## src/rtl/avr_sram_bridge.sv

```systemverilog
// AVR-to-SRAM bridge.
// A serial port shifts in the SRAM address and a command port launches single
// read or write accesses with programmable strobe wait states. Every SRAM-side
// output comes straight from a flop. The data bus is split, and tri-stating
// happens one level up using sram_data_oe.

module avr_sram_bridge #(
  parameter int ADDR_WIDTH  = 21,
  parameter int DATA_WIDTH  = 8,
  parameter int WAIT_STATES = 1
) (
  input  logic                  avr_clk,
  input  logic                  avr_reset,
  input  logic                  avr_si,
  input  logic                  avr_sreg_en,
  input  logic [2:0]            avr_ctrl,
  input  logic                  avr_strobe,
  input  logic [DATA_WIDTH-1:0] avr_wdata,
  output logic [DATA_WIDTH-1:0] avr_rdata,
  output logic                  avr_rvalid,
  output logic                  avr_busy,
  output logic [ADDR_WIDTH-1:0] sram_addr,
  output logic [DATA_WIDTH-1:0] sram_data_out,
  input  logic [DATA_WIDTH-1:0] sram_data_in,
  output logic                  sram_data_oe,
  output logic                  sram_ce_n,
  output logic                  sram_oe_n,
  output logic                  sram_we_n
);

  // Bus FSM states
  localparam logic [1:0] ST_IDLE   = 2'd0;
  localparam logic [1:0] ST_SETUP  = 2'd1;
  localparam logic [1:0] ST_STROBE = 2'd2;
  localparam logic [1:0] ST_HOLD   = 2'd3;

  // Command codes; code 7 is reserved and falls through as a NOP
  localparam logic [2:0] CMD_NOP       = 3'd0;
  localparam logic [2:0] CMD_READ      = 3'd1;
  localparam logic [2:0] CMD_WRITE     = 3'd2;
  localparam logic [2:0] CMD_READ_INC  = 3'd3;
  localparam logic [2:0] CMD_WRITE_INC = 3'd4;
  localparam logic [2:0] CMD_ADDR_INC  = 3'd5;
  localparam logic [2:0] CMD_ADDR_CLR  = 3'd6;

  // The strobe counter runs from WAIT_STATES down to zero (WAIT_STATES+1 cycles)
  localparam logic [3:0]            WAIT_INIT = 4'(WAIT_STATES);
  localparam logic [ADDR_WIDTH-1:0] ADDR_ZERO = {ADDR_WIDTH{1'b0}};
  localparam logic [ADDR_WIDTH-1:0] ADDR_ONE  = {{(ADDR_WIDTH-1){1'b0}}, 1'b1};
  localparam logic [DATA_WIDTH-1:0] DATA_ZERO = {DATA_WIDTH{1'b0}};

  logic [1:0]            state_r;
  logic [3:0]            wait_cnt_r;
  logic                  is_write_r;
  logic                  is_inc_r;
  logic [ADDR_WIDTH-1:0] addr_r;
  logic [DATA_WIDTH-1:0] data_out_r;
  logic [DATA_WIDTH-1:0] rdata_r;
  logic                  rvalid_r;
  logic                  busy_r;
  logic                  data_oe_r;
  logic                  ce_n_r;
  logic                  oe_n_r;
  logic                  we_n_r;

  logic idle_s;
  logic shift_s;
  logic accept_s;
  logic strobe_last_s;
  logic hold_s;
  logic acc_s;
  logic acc_write_s;
  logic acc_inc_s;
  logic cmd_inc_s;
  logic cmd_clr_s;

  // A shift request in IDLE takes priority over a command in the same cycle
  assign idle_s        = (state_r == ST_IDLE);
  assign shift_s       = idle_s && avr_sreg_en;
  assign accept_s      = idle_s && avr_strobe && !avr_sreg_en;
  assign strobe_last_s = (state_r == ST_STROBE) && (wait_cnt_r == 4'd0);
  assign hold_s        = (state_r == ST_HOLD);

  // Decode an accepted command into access or address-only actions
  always_comb begin
    acc_s       = 1'b0;
    acc_write_s = 1'b0;
    acc_inc_s   = 1'b0;
    cmd_inc_s   = 1'b0;
    cmd_clr_s   = 1'b0;
    if (accept_s) begin
      case (avr_ctrl)
        CMD_NOP: begin
          acc_s = 1'b0;
        end
        CMD_READ: begin
          acc_s = 1'b1;
        end
        CMD_WRITE: begin
          acc_s       = 1'b1;
          acc_write_s = 1'b1;
        end
        CMD_READ_INC: begin
          acc_s     = 1'b1;
          acc_inc_s = 1'b1;
        end
        CMD_WRITE_INC: begin
          acc_s       = 1'b1;
          acc_write_s = 1'b1;
          acc_inc_s   = 1'b1;
        end
        CMD_ADDR_INC: begin
          cmd_inc_s = 1'b1;
        end
        CMD_ADDR_CLR: begin
          cmd_clr_s = 1'b1;
        end
        default: begin
          acc_s = 1'b0;
        end
      endcase
    end else begin
      acc_s = 1'b0;
    end
  end

  // Bus FSM sequencing and the strobe wait counter
  always_ff @(posedge avr_clk) begin
    if (avr_reset) begin
      state_r    <= ST_IDLE;
      wait_cnt_r <= 4'd0;
      is_write_r <= 1'b0;
      is_inc_r   <= 1'b0;
    end else begin
      case (state_r)
        ST_IDLE: begin
          if (acc_s) begin
            state_r    <= ST_SETUP;
            is_write_r <= acc_write_s;
            is_inc_r   <= acc_inc_s;
          end else begin
            state_r <= ST_IDLE;
          end
        end
        ST_SETUP: begin
          state_r    <= ST_STROBE;
          wait_cnt_r <= WAIT_INIT;
        end
        ST_STROBE: begin
          if (wait_cnt_r == 4'd0) begin
            state_r <= ST_HOLD;
          end else begin
            wait_cnt_r <= wait_cnt_r - 4'd1;
          end
        end
        ST_HOLD: begin
          state_r <= ST_IDLE;
        end
        default: begin
          state_r <= ST_IDLE;
        end
      endcase
    end
  end

  // Address register: serial shift, explicit inc/clear, post-access increment (wraps)
  always_ff @(posedge avr_clk) begin
    if (avr_reset) begin
      addr_r <= ADDR_ZERO;
    end else if (shift_s) begin
      addr_r <= {addr_r[ADDR_WIDTH-2:0], avr_si};
    end else if (cmd_inc_s) begin
      addr_r <= addr_r + ADDR_ONE;
    end else if (cmd_clr_s) begin
      addr_r <= ADDR_ZERO;
    end else if (hold_s && is_inc_r) begin
      addr_r <= addr_r + ADDR_ONE;
    end else begin
      addr_r <= addr_r;
    end
  end

  // SRAM control strobes, write data and busy, all timed from the FSM edges
  always_ff @(posedge avr_clk) begin
    if (avr_reset) begin
      data_out_r <= DATA_ZERO;
      ce_n_r     <= 1'b1;
      oe_n_r     <= 1'b1;
      we_n_r     <= 1'b1;
      data_oe_r  <= 1'b0;
      busy_r     <= 1'b0;
    end else if (acc_s) begin
      data_out_r <= avr_wdata;
      ce_n_r     <= 1'b0;
      oe_n_r     <= acc_write_s;
      we_n_r     <= 1'b1;
      data_oe_r  <= acc_write_s;
      busy_r     <= 1'b1;
    end else if ((state_r == ST_SETUP) && is_write_r) begin
      we_n_r <= 1'b0;
    end else if (strobe_last_s) begin
      we_n_r <= 1'b1;
      oe_n_r <= 1'b1;
    end else if (hold_s) begin
      ce_n_r    <= 1'b1;
      data_oe_r <= 1'b0;
      busy_r    <= 1'b0;
    end else begin
      busy_r <= busy_r;
    end
  end

  // Read capture at the end of the strobe phase; rvalid marks the HOLD cycle
  always_ff @(posedge avr_clk) begin
    if (avr_reset) begin
      rdata_r  <= DATA_ZERO;
      rvalid_r <= 1'b0;
    end else if (strobe_last_s && !is_write_r) begin
      rdata_r  <= sram_data_in;
      rvalid_r <= 1'b1;
    end else begin
      rvalid_r <= 1'b0;
    end
  end

  assign avr_rdata     = rdata_r;
  assign avr_rvalid    = rvalid_r;
  assign avr_busy      = busy_r;
  assign sram_addr     = addr_r;
  assign sram_data_out = data_out_r;
  assign sram_data_oe  = data_oe_r;
  assign sram_ce_n     = ce_n_r;
  assign sram_oe_n     = oe_n_r;
  assign sram_we_n     = we_n_r;

  avr_sram_bridge_chk u_chk (
    .clk     (avr_clk),
    .reset   (avr_reset),
    .busy    (busy_r),
    .data_oe (data_oe_r),
    .ce_n    (ce_n_r),
    .oe_n    (oe_n_r),
    .we_n    (we_n_r)
  );

endmodule

// Bus-protocol invariants for the bridge's SRAM interface.
module avr_sram_bridge_chk (
  input logic clk,
  input logic reset,
  input logic busy,
  input logic data_oe,
  input logic ce_n,
  input logic oe_n,
  input logic we_n
);

  // Write and output enables must never overlap
  a_we_oe_excl : assert property (@(posedge clk) disable iff (reset) !(!we_n && !oe_n));

  // The bridge must not drive the bus while the SRAM is driving it
  a_no_contention : assert property (@(posedge clk) disable iff (reset) !(data_oe && !oe_n));

  // An idle bridge leaves every SRAM strobe deasserted
  a_idle_quiet : assert property (@(posedge clk) disable iff (reset)
                                  !busy |-> (ce_n && oe_n && we_n && !data_oe));

endmodule

```

## config.mk

```make
export PLATFORM = ihp-sg13g2
export DESIGN_NAME = avr_sram_bridge
export DESIGN_NICKNAME = d
export VERILOG_FILES = /design/src/rtl/avr_sram_bridge.sv
export SDC_FILE = /design/constraint.sdc
export NUM_CORES = 1
export LEC_CHECK = 0
export BUFFER_PORTS_ARGS = -buffer_cell sg13g2_buf_4
export CAP_MARGIN = 10
export CORE_ASPECT_RATIO = 1.5
export CORE_MARGIN = 22
export CORE_UTILIZATION = 55
export DETAILED_ROUTE_END_ITERATION = 7
export PLACE_DENSITY = 0.82
export REMOVE_ABC_BUFFERS = 1
export SETUP_SLACK_MARGIN = 0.1
export SKIP_CTS_REPAIR_TIMING = 1
export SYNTH_ARGS = -nofsm -noshare
export SYNTH_HDL_FRONTEND = slang
export SYNTH_SLANG_ARGS = --single-unit
```

## constraint.sdc

```tcl
create_clock -name avr_clk -period 1.8 [get_ports avr_clk]
set_clock_uncertainty 0.05 [all_clocks]
set_input_delay 0.18 -clock avr_clk [delete_from_list [all_inputs] [get_ports avr_clk]]
set_output_delay 0.18 -clock avr_clk [all_outputs]
set_load 0.05 [all_outputs]
```

==> results of run 1 <==
## synthesized netlist by cell type, types with 2 or more instances
library cell  instances
buf_1                14
and3_1                5
o21ai_1              22
dfrbpq_1             51
nand4_1               6
mux2_1                8
buf_2                 5
nand3_1              15
a221oi_1              3
a21o_1                6
and2_1               11
nor4_1                4
nor3_1               13
xor2_1                2
nor2_1               20
a22oi_1              14
inv_1                11
nor2b_1               5
nand2b_1             13
a21oi_1              41
nand2_1              38
nor4_2                2
## metrics by stage
step | area, um2 | power (uW) | utilization [%] | hold slack (ns) | setup slack [ns]
finish | 6472 | 2298 | 73.85 | 0.05992 | 0.3409
global route | 6472 | 2376 | 73.85 | 0.04751 | 0.1989
CTS | 6472 | 2308 | 73.85 | 0.04917 | 0.3539
detailed placement | 6314 | 1877 | 72.05 | 0.2375 | 0.3525
global placement | 6314 | 1871 | 72.05 | 0.2328 | 0.3763
floorplan | 5164 | 1754 | - | 0.1827 | 0.07897
## critical path, cell delays in order (launching register included)
cell      delay (ns)
dfrbpq_1        0.21
nor2_1          0.14
nand4_1         0.17
nand3_1         0.14
buf_1           0.20
buf_1           0.19
nand3_1         0.11
a21oi_1         0.09
nor3_1          0.05
## power by group through the flow
stage                     Combinational, uW  Clock (uW)  Sequential, uW
after global routing                    310         490            1580
after global placement                  276           0            1600
after detailed placement                280           0            1600
after CTS                               281         453            1570
after floorplan                         121           0            1630
final                                   283         440            1580
## per-layer routing
layer / GRT usage (%) / vias up / share of wire, %
Metal5: 0 / - / 0
Metal1: - / 1365 / -
Metal4: 0.1443 / 0 / 4.0
Metal3: 9.996 / 82 / 40
Metal2: 20.92 / 1166 / 56
## registers in the layout (all words and copies together) (netlist names)
name           cells
sram_addr         21
avr_rdata          8
sram_data_out      8
wait_cnt_r         4
state_r            2
avr_busy           1
avr_rvalid         1
is_inc_r           1
is_write_r         1
sram_ce_n          1
sram_data_oe       1
sram_oe_n          1
sram_we_n          1
## path summary, 6_finish.rpt
path	start	end	depth (start not counted)
hold reg to reg	sram_oe_n$_SDFFE_PP1P_	sram_oe_n$_SDFFE_PP1P_	2
hold / removal	avr_reset	sram_addr[17]$_SDFFE_PP0P_	2
setup reg to reg	state_r[1]$_SDFFE_PP0P_	sram_addr[1]$_SDFFE_PP0P_	8
setup / recovery	state_r[1]$_SDFFE_PP0P_	sram_addr[1]$_SDFFE_PP0P_	8
## cell type report
type | instances | area, um2
Multi-Input combinational cell | 233 | 2235
Sequential cell | 51 | 2498
Tie cell | 51 | 370.1
Clock buffer | 9 | 130.6
Timing Repair Buffer | 92 | 1150
Fill cell | 412 | 2292
Clock inverter | 5 | 27.22
Inverter | 11 | 59.88
## logic make-up after synthesis
kind of cell / share of synthesized area, %
xor gates and xnor gates: 0.8802
AOI/OAI and AO/OA: 17.04
DFF: 50.50
other: 0.1467
muxes: 2.934
buffers and inverters: 4.181
and+or+nand+nor: 24.32
==> impl_results.md, run 1 <==
* Crit end category: flop
* Kind of critical path: reg -> reg
* Setup TNS at 0 ns
* Die Y at between 150 and 200 um
* Tightest Hold Check Type: in -> reg
* Share of layout cells above drive strength 1 at 17.48%
* DRC viols at 0
* Max_cap viols at 0
* First-pass GRT wire length at 16140 um
* Die X at 121.4 um
* Gr usage total at 7.465%
* Non-filler instance count after layout at roughly 450
* Core Region at approximately 9000 um2
* Minimum clock period at about 1.5 ns
* Number of diodes at 0
* Worst-Margin Slew at between 0.3 and 0.4 ns
* Mapped Cells at 315
* Status: completed
* Reg clk slew, reported paths at 0.05 ns
* Number of global-route vias before repair at around 2.6k
* Static leakage at 0.1802 uW
* Final period util at 81.06%
* DR WL Metal3 at 4071 um
* Reg power frac at between 60% and 70%
* Slew Viols, Final at 0
* Most frequent cells in the layout: buf_4, dfrbpq_1, tiehi
* Die Area at 19450 um2
* Ports at 67
* Slew headroom at 85.32%
* CTS root buffer: buf_4
* Switch Pwr at 437.6 uW
* Placed insts at 438
* Post-synthesis sequential area ratio at approximately 51%
* Final Wtd Congestion at 0.5110
* Max VDD drop at 0.003620 V
* Clock Latency Late Sink at 0.23 ns
* Total grt overflow at 0
* Drt first pass iters at 4
* Number of warnings issued by yosys at 1
* Cell Pwr Density at 355.1 nW/um2
* Final WL at roughly 10000 um
* Max-fanout violation count at 0
* Ranking of synthesized cells by area: dfrbpq_1, a21oi_1, nand2_1
* Area growth syn-to-layout at 30.80%
* Ys flop type: dfrbpq_1
* RSZ-0062 raised after global routing: no
* Max Freq at 685.3 MHz
* TritonCTS clock tree: done
* Htree depth at 3
* IO Port Bufs at 66
* Yosys top cell by area: dfrbpq_1
* Logic pwr share at 12.3%
* Setup Viol. Count Final at 0
* Synthesized area at 4948 um2
* Drt initial violations at 150
* Via density at 5.781
* Critical Path Source Type: flop
* Internal reg-to-reg setup slack at 0.34 ns
* Worst path required time at 1.87 ns
* Initial core utilization at 56.46%
* Largest net degree at the start of global routing at 9
* Fin nets at between 400 and 500
* Post-Syn Area per Cell at 15.71 um2
* Int Power at 1861 uW
* TritonCTS Buffers at 9
* Top-area cell type share of the netlist area at between 50% and 60%
* # rows at 30
* Vias after detailed routing at 2613
* Clock power share at 19.2%
* Initial antenna violation count at 0
* Metal4 WL at a little over 400 um
* Most common cell after layout, fill and taps aside: buf_4
* Tap cells at 0
* Routed wire per std cell at 22.57 um
* Clk sinks at 51
* Post-detail-place hpwl at approximately 8300 um
* Wl on Metal2 at 5722 um
* Synth Register Bits at 51
* Endpoints failing hold at 0
* Max FO, Critical Path at 8
* Post-DRT Antenna Nets at 0
* Max clock buf depth at 2
* CP arrival at 1.53 ns
* Sw frac at between 10% and 20%
* Cell variety after synth at 28
Power figures use the tool's default switching activity.
==> run 2: changes to the inputs <==
--- a/config.mk
+++ b/config.mk
@@ -5,13 +5,14 @@
 export SDC_FILE = /design/constraint.sdc
 export NUM_CORES = 1
 export LEC_CHECK = 0
+export ABC_AREA = 1
 export BUFFER_PORTS_ARGS = -buffer_cell sg13g2_buf_4
 export CAP_MARGIN = 10
 export CORE_ASPECT_RATIO = 1.5
 export CORE_MARGIN = 22
-export CORE_UTILIZATION = 55
+export CORE_UTILIZATION = 49
 export DETAILED_ROUTE_END_ITERATION = 7
-export PLACE_DENSITY = 0.82
+export PLACE_DENSITY = 0.78
 export REMOVE_ABC_BUFFERS = 1
 export SETUP_SLACK_MARGIN = 0.1
 export SKIP_CTS_REPAIR_TIMING = 1
==> constraint.sdc (replaced) <==
create_clock -name avr_clk -period 1.3 [get_ports avr_clk]
set_clock_uncertainty 0.05 [all_clocks]
set_input_delay 0.13 -clock avr_clk [delete_from_list [all_inputs] [get_ports avr_clk]]
set_output_delay 0.13 -clock avr_clk [all_outputs]
set_load 0.05 [all_outputs]
==> impl_results.md, run 2 <==
* CP arrival at 1.72 ns (+0.19 ns)
* Cell Pwr Density at 525.5 nW/um2 (+48%)
* CP Buf/Inv Count at 0 (-2)
* Gr usage total at 6.993% (-0.47 points)
* Clock Latency Late Sink at 0.24 ns (about the same)
* Initial antenna violation count at 0 (unchanged)
* Filler Cells Inserted at 428 (+3.9%)
* Synth Register Bits at 51 (unchanged)
* Max Freq at 605.4 MHz (-12%)
* Setup Viol. Count Final at 9 (+9)
* Reg clk slew, reported paths at 0.05 ns (about the same)
* Post-Syn Area per Cell at 14.83 um2 (-5.6%)
* Total Power at 3722 uW (+62%)
* Crit. path cell count at 12 (+4)
* Number of warnings issued by yosys at 1 (unchanged)
* Yosys top cell by area: dfrbpq_1
* Most frequent cell after synthesis: inv_1
* Failing checks: setup timing
* Max reg flops at 21 (unchanged)
* Drt first pass iters at 4 (unchanged)
* # rows at 31 (+3.3%)
* R2r startpoint: sram_addr[1]$_SDFFE_PP0P_
* Core Region at 9449 um2 (+7.8%)
* Internal reg-to-reg setup slack at -0.35 ns (-0.69 ns)
* Post-route design area at 7083 um2 (+9.4%)
* Initial core utilization at 51.00% (-5.5 points)
* Worst-Margin Slew at 0.1820 ns (-0.1860 ns)
* Post-DRT Antenna Nets at 0 (unchanged)
* Mux share of post-synthesis cell area at 0% (-2.9 points)
* Crit-path max cell delay at 0.20 ns (about the same)
* Status: finished, violations left
* IO Port Bufs at 66 (unchanged)
* Vias after detailed routing at 2700 (+3.3%)
* Worst Hold End: avr_rdata[5]$_SDFFE_PP0P_
* DRC viols at 0 (unchanged)
* Area growth syn-to-layout at 46.99%
* Crit-path cells: nand2_2 -> nor3_2 -> nand4_1 -> nor3_2 -> nand4_1 -> nor3_2 -> nand4_1 -> nor3_2 -> nand2_2 -> nand2_2 -> nand3_1 -> a21oi_1
* Most common cell after layout, fill and taps aside: buf_4
* Final period util at 127.1% (+46 points)
* Max VDD drop at 0.005509 V (+52%)
* Post-detail-place hpwl at 8474 um (+1.6%)
* Kind of critical path: reg -> reg
* Ports at 67 (unchanged)
* Die X at 125.0 um (+2.9%)
* Htree depth at 3 (unchanged)
* Clk sinks at 51 (unchanged)
* RSZ-0062 raised after global routing: yes
* Compound-gate portion of the synthesized area at 20.52% (+3.5 points)
* Max stage delay cell, worst path: dfrbpq_2
* Area occupied by multi-input gates at 1970 um2 (-12%)
* Tightest Hold Check Type: in -> reg
* Total grt overflow at 0 (unchanged)
* Synthesized area at 4819 um2 (-2.6%)
* Max FO, Critical Path at 3 (-5)
* Post-synthesis simple-gate area fraction at 17.47% (-6.8 points)
* Critical Path Source Type: flop
* Mapped Cells at 325 (+3.2%)
* Drt initial violations at 107 (-29%)
* Cell variety after synth at 25 (-11%)
* Worst path required time at 1.37 ns (-0.50 ns)
* Ranking of synthesized cells by area: dfrbpq_1, a21oi_1, inv_1
* Xor/xnor share of the synthesized area at 0.6024% (-0.28 points)
* Post-synth top cells: inv_1, a21oi_1, dfrbpq_1
* Top delay family on crit path: simple AND/OR/NAND/NOR gates
* Static leakage at 0.2003 uW (+11%)
* Die Y at 165.5 um (+3.3%)
* Placed inst area at 6463 um2 (+2.4%)
* Share of layout cells above drive strength 1 at 27.04% (+9.6 points)
* Die Area at 20680 um2 (+6.3%)
* Final worst slack at -0.3519 ns (-0.6927 ns)
* Largest net degree at the start of global routing at 9 (unchanged)
* Tap cells at 0 (unchanged)
* Slew headroom at 92.74% (+7.4 points)
* Crit end category: flop
* Via density at 5.253 (-9.1%)
* Max-fanout violation count at 0 (unchanged)
* Number of diodes at 0 (unchanged)
* Final WL at 10800 um (+5.9%)
* Final Util at 74.96% (+1.1 points)
* Setup TNS at -2.100 ns (-2.100 ns)
* Routed wire per std cell at 21.02 um (-6.9%)
* Fin nets at 535 (+13%)
* Post-synthesis sequential area ratio at 51.85% (+1.3 points)
* Max_cap viols at 0 (unchanged)
* Largest family of logic cells by synthesized area: compound AO/OA/AOI/OAI gates
* TritonCTS Buffers at 9 (unchanged)
* Hold Startpoint: sram_data_in[5]
* Slew Viols, Final at 0 (unchanged)
* Minimum clock period at 1.652 ns (+0.1927 ns)
* Most frequent cells in the layout: buf_4, inv_1, tiehi, buf_1, dfrbpq_1
* CTS root buffer: buf_4
* Ys flop type: dfrbpq_1
* Top-area cell type share of the netlist area at 51.85% (+1.3 points)
* CP dominant cell by count: nor3_2
* Reg area at 2508 um2 (+0.36%)
* TritonCTS clock tree: done
* R2R depth at 12 (+4)
* End of the worst register-to-register path: sram_addr[20]$_SDFFE_PP0P_
* First-pass GRT wire length at 15890 um (-1.5%)
* Final Wtd Congestion at 0.5443 (+6.5%)
* Max clock buf depth at 2 (unchanged)
* Number of global-route vias before repair at 2533 (-0.67%)
* Endpoints failing hold at 0 (unchanged)
* Worst Hold Depth at 3 (+1)
==> run 2: cell count changes after synthesis, sizes merged, moves of 9 or more <==
cell    delta
inv       +46
and2      -11
a21oi     +10
a221oi     +9
==> run 2: final cells by class <==
| type | instances | share of cell area, % |
|---|---|---|
| sequential | 51 | 35.40 |
| multi-input combinational | 202 | 27.82 |
| timing repair buffer | 139 | 24.67 |
| tie | 51 | 5.225 |
| inverter | 57 | 4.662 |
| clock buffer | 9 | 1.844 |
| clock inverter | 5 | 0.3842 |
==> run 2: cells by family (layout without fill, tap and decap cells) <==
group	after synthesis	in the layout
other cells	1	51
simple gates	100	100
compound gates	100	100
buf+inv	71	210
xor+xnor	2	2
flops	51	51
==> run 2: layer usage <==
layer | GRT usage (%) | vias up | routed length (um) | share of wire [%]
Metal3 | 9.547 | 73 | 4243 | 39
Metal2 | 19.84 | 1167 | 6045 | 56
Metal1 | - | 1460 | - | -
Metal5 | 0 | - | 0 | 0
Metal4 | 0.07059 | 0 | 514 | 4.8
==> run 2: power by group <==
group | switching (uW) | internal [uW]
registers | 51.4 | 2260
clock network | 341 | 267
logic | 474 | 333
==> run 2: worst max-delay path by stage <==
stage,endpoint,slack [ns],startpoint
after floorplan,sram_addr[12]$_SDFFE_PP0P_,-0.80,state_r[0]$_SDFFE_PP0P_
after global placement,sram_addr[18]$_SDFFE_PP0P_,-0.26,sram_addr[1]$_SDFFE_PP0P_
after detailed placement,sram_addr[20]$_SDFFE_PP0P_,-0.32,sram_addr[1]$_SDFFE_PP0P_
after CTS,sram_addr[20]$_SDFFE_PP0P_,-0.34,sram_addr[1]$_SDFFE_PP0P_
after global routing,sram_addr[20]$_SDFFE_PP0P_,-0.49,sram_addr[1]$_SDFFE_PP0P_
final,sram_addr[20]$_SDFFE_PP0P_,-0.35,sram_addr[1]$_SDFFE_PP0P_
==> run 2: metrics by stage <==
step                      std cells  setup slack [ns]  hold slack, ns
final                           514           -0.3519         0.03473
after global routing            514           -0.4860         0.01453
after CTS                       498           -0.3434       -0.009856
after detailed placement        484           -0.3208          0.2237
after global placement          484           -0.2617          0.2175
after floorplan                 361           -0.8044          0.1327
==> run 2: tightest hold or removal path, stage by stage <==
cell and delay, ns:
buf_4 0.06, o21ai_1 0.08, a21oi_1 0.03
==> run 3: changes to the inputs <==
--- a/config.mk
+++ b/config.mk
@@ -14,7 +14,6 @@
 export DETAILED_ROUTE_END_ITERATION = 7
 export PLACE_DENSITY = 0.78
 export REMOVE_ABC_BUFFERS = 1
-export SETUP_SLACK_MARGIN = 0.1
 export SKIP_CTS_REPAIR_TIMING = 1
 export SYNTH_ARGS = -nofsm -noshare
 export SYNTH_HDL_FRONTEND = slang
==> impl_results.md, run 3 (synthesized netlist as in run 2, its figures left out) <==
* Htree depth at 3 (unchanged)
* Ports at 67 (unchanged)
* Non-filler instance count after layout at 504 (-1.9%)
* Max FO, Critical Path at 3 (unchanged)
* Max VDD drop at 0.005516 V (+0.11%)
* Vias after detailed routing at 2640 (-2.2%)
* Number of diodes at 0 (unchanged)
* Drt first pass iters at 4 (unchanged)
* Slew headroom at 92.24% (-0.50 points)
* Area growth syn-to-layout at 41.87%
* Post-DRT Antenna Nets at 0 (unchanged)
* Status: finished, violations left
* CTS root buffer: buf_4
* Crit end category: flop
* TritonCTS clock tree: done
* Post-route design area at 6837 um2 (-3.5%)
* Largest net degree at the start of global routing at 9 (unchanged)
* Tap cells at 0 (unchanged)
* Filler Cells Inserted at 458 (+7.0%)
* Final Wtd Congestion at 0.5443 (unchanged)
* Placed insts at 484 (unchanged)
* Crit-path max cell delay at 0.20 ns (about the same)
* Fin nets at 525 (-1.9%)
* Core Region at 9449 um2 (unchanged)
* Post-detail-place hpwl at 8474 um (unchanged)
* Slew Viols, Final at 0 (unchanged)
* Max Freq at 611.2 MHz (+0.96%)
* Max reg flops at 21 (unchanged)
* Minimum clock period at 1.636 ns (-0.01565 ns)
* Max-fanout violation count at 0 (unchanged)
* Static leakage at 0.2063 uW (+3.0%)
* Die Area at 20680 um2 (unchanged)
* Share of layout cells above drive strength 1 at 24.21% (-2.8 points)
* Initial antenna violation count at 0 (unchanged)
* Gr usage total at 6.993% (unchanged)
* First-pass GRT wire length at 15890 um (unchanged)
* Setup TNS at -1.962 ns (+0.1381 ns)
* Clock Latency Late Sink at 0.24 ns (about the same)
* # rows at 31 (unchanged)
* Kind of critical path: reg -> reg
* Metal4 WL at 335 um (-35%)
* Number of global-route vias before repair at 2533 (unchanged)
* TritonCTS Buffers at 9 (unchanged)
* Max_cap viols at 0 (unchanged)
* Max clock buf depth at 2 (unchanged)
* Total grt overflow at 0 (unchanged)
* Worst path required time at 1.37 ns (about the same)
* Final worst slack at -0.3362 ns (+0.01565 ns)
* DRC viols at 0 (unchanged)
* DR WL Metal3 at 4099 um (-3.4%)
* Worst-Margin Slew at 0.1945 ns (+0.01248 ns)
* Endpoints failing hold at 0 (unchanged)
* Routed wire per std cell at 20.66 um (-1.7%)
* Critical Path Source Type: flop
* Die Y at 165.5 um (unchanged)
* Final period util at 125.9% (-1.2 points)
* CP arrival at 1.71 ns (about the same)
* Final WL at 10420 um (-3.6%)
* Drt initial violations at 97 (-9.3%)
* Failing checks: setup timing
* Total Power at 3669 uW (-1.4%)
* Tightest Hold Check Type: in -> reg
* Setup Viol. Count Final at 9 (unchanged)
* Placed inst area at 6463 um2 (unchanged)
* IO Port Bufs at 66 (unchanged)
* Initial core utilization at 51.00% (unchanged)
* Cell Pwr Density at 536.6 nW/um2 (+2.1%)
* Via density at 5.238 (-0.28%)
* RSZ-0062 raised after global routing: yes
* Max stage delay cell, worst path: dfrbpq_2
* Clk sinks at 51 (unchanged)
* Die X at 125.0 um (unchanged)
* Reg clk slew, reported paths at 0.05 ns (about the same)
* Most frequent cells in the layout: buf_4, inv_1, tiehi
* CP dominant cell by count: nor3_2
* Wl on Metal2 at 5979 um (-1.1%)
* Most common cell after layout, fill and taps aside: buf_4
* Crit-path cells: nand2_2 -> nor3_2 -> nand4_1 -> nor3_2 -> nand4_1 -> nor3_2 -> nand4_1 -> nor3_2 -> nand2_2 -> nand2_2 -> nand3_1 -> a21oi_1
## run 3: final cells by class
| type | count | area (um2) | share of cell area, % |
|---|---|---|---|
| Multi-Input combinational cell | 202 | 1921 | 28.11 |
| Inverter | 57 | 324.8 | 4.751 |
| Tie cell | 51 | 370.1 | 5.414 |
| Sequential cell | 51 | 2504 | 36.62 |
| Timing Repair Buffer | 129 | 1559 | 22.80 |
| Clock inverter | 5 | 27.22 | 0.3981 |
| Clock buffer | 9 | 130.6 | 1.911 |
## run 3: report_power, final
group / internal, uW / switching (uW) / total, uW
clock: 267 / 345 / 612
combinational: 296 / 455 / 751
sequential: 2260 / 51.0 / 2310
total: 2820 / 851 / 3670
## run 3: per-layer routing
layer	global-route usage [%]	up-vias	share of wire, %
Metal5	0	-	0
Metal4	0.07059	0	3.2
Metal3	9.547	72	39
Metal2	19.84	1132	57
Metal1	-	1436	-
## run 3: per-stage QoR
stage	util (%)	hold slack [ns]	setup WS, ns
global route	72.35	0.01473	-0.4861
global placement	68.39	0.2175	-0.2617
floorplan	-	0.1327	-0.8044
finish	72.35	0.03933	-0.3362
CTS	70.07	-0.009856	-0.3434
detailed placement	68.39	0.2237	-0.3208
## run 3: worst paths after layout
path	startpoint	endpoint	depth (start not counted)	slack, ns
setup reg to reg	sram_addr[1]$_SDFFE_PP0P_	sram_addr[20]$_SDFFE_PP0P_	12	-0.34
hold reg to reg	wait_cnt_r[3]$_SDFFE_PP0P_	wait_cnt_r[3]$_SDFFE_PP0P_	2	0.24
hold / removal	avr_wdata[1]	sram_data_out[1]$_SDFFE_PP0P_	3	0.04
setup / recovery	sram_addr[1]$_SDFFE_PP0P_	sram_addr[20]$_SDFFE_PP0P_	12	-0.34
## run 3: critical path, delay by kind of cell, from the launching register on
family | cells | cell delay [ns]
AND/OR/NAND/NOR | 11 | 1.18
flip-flops | 1 | 0.20
AO/OA/AOI/OAI | 1 | 0.08
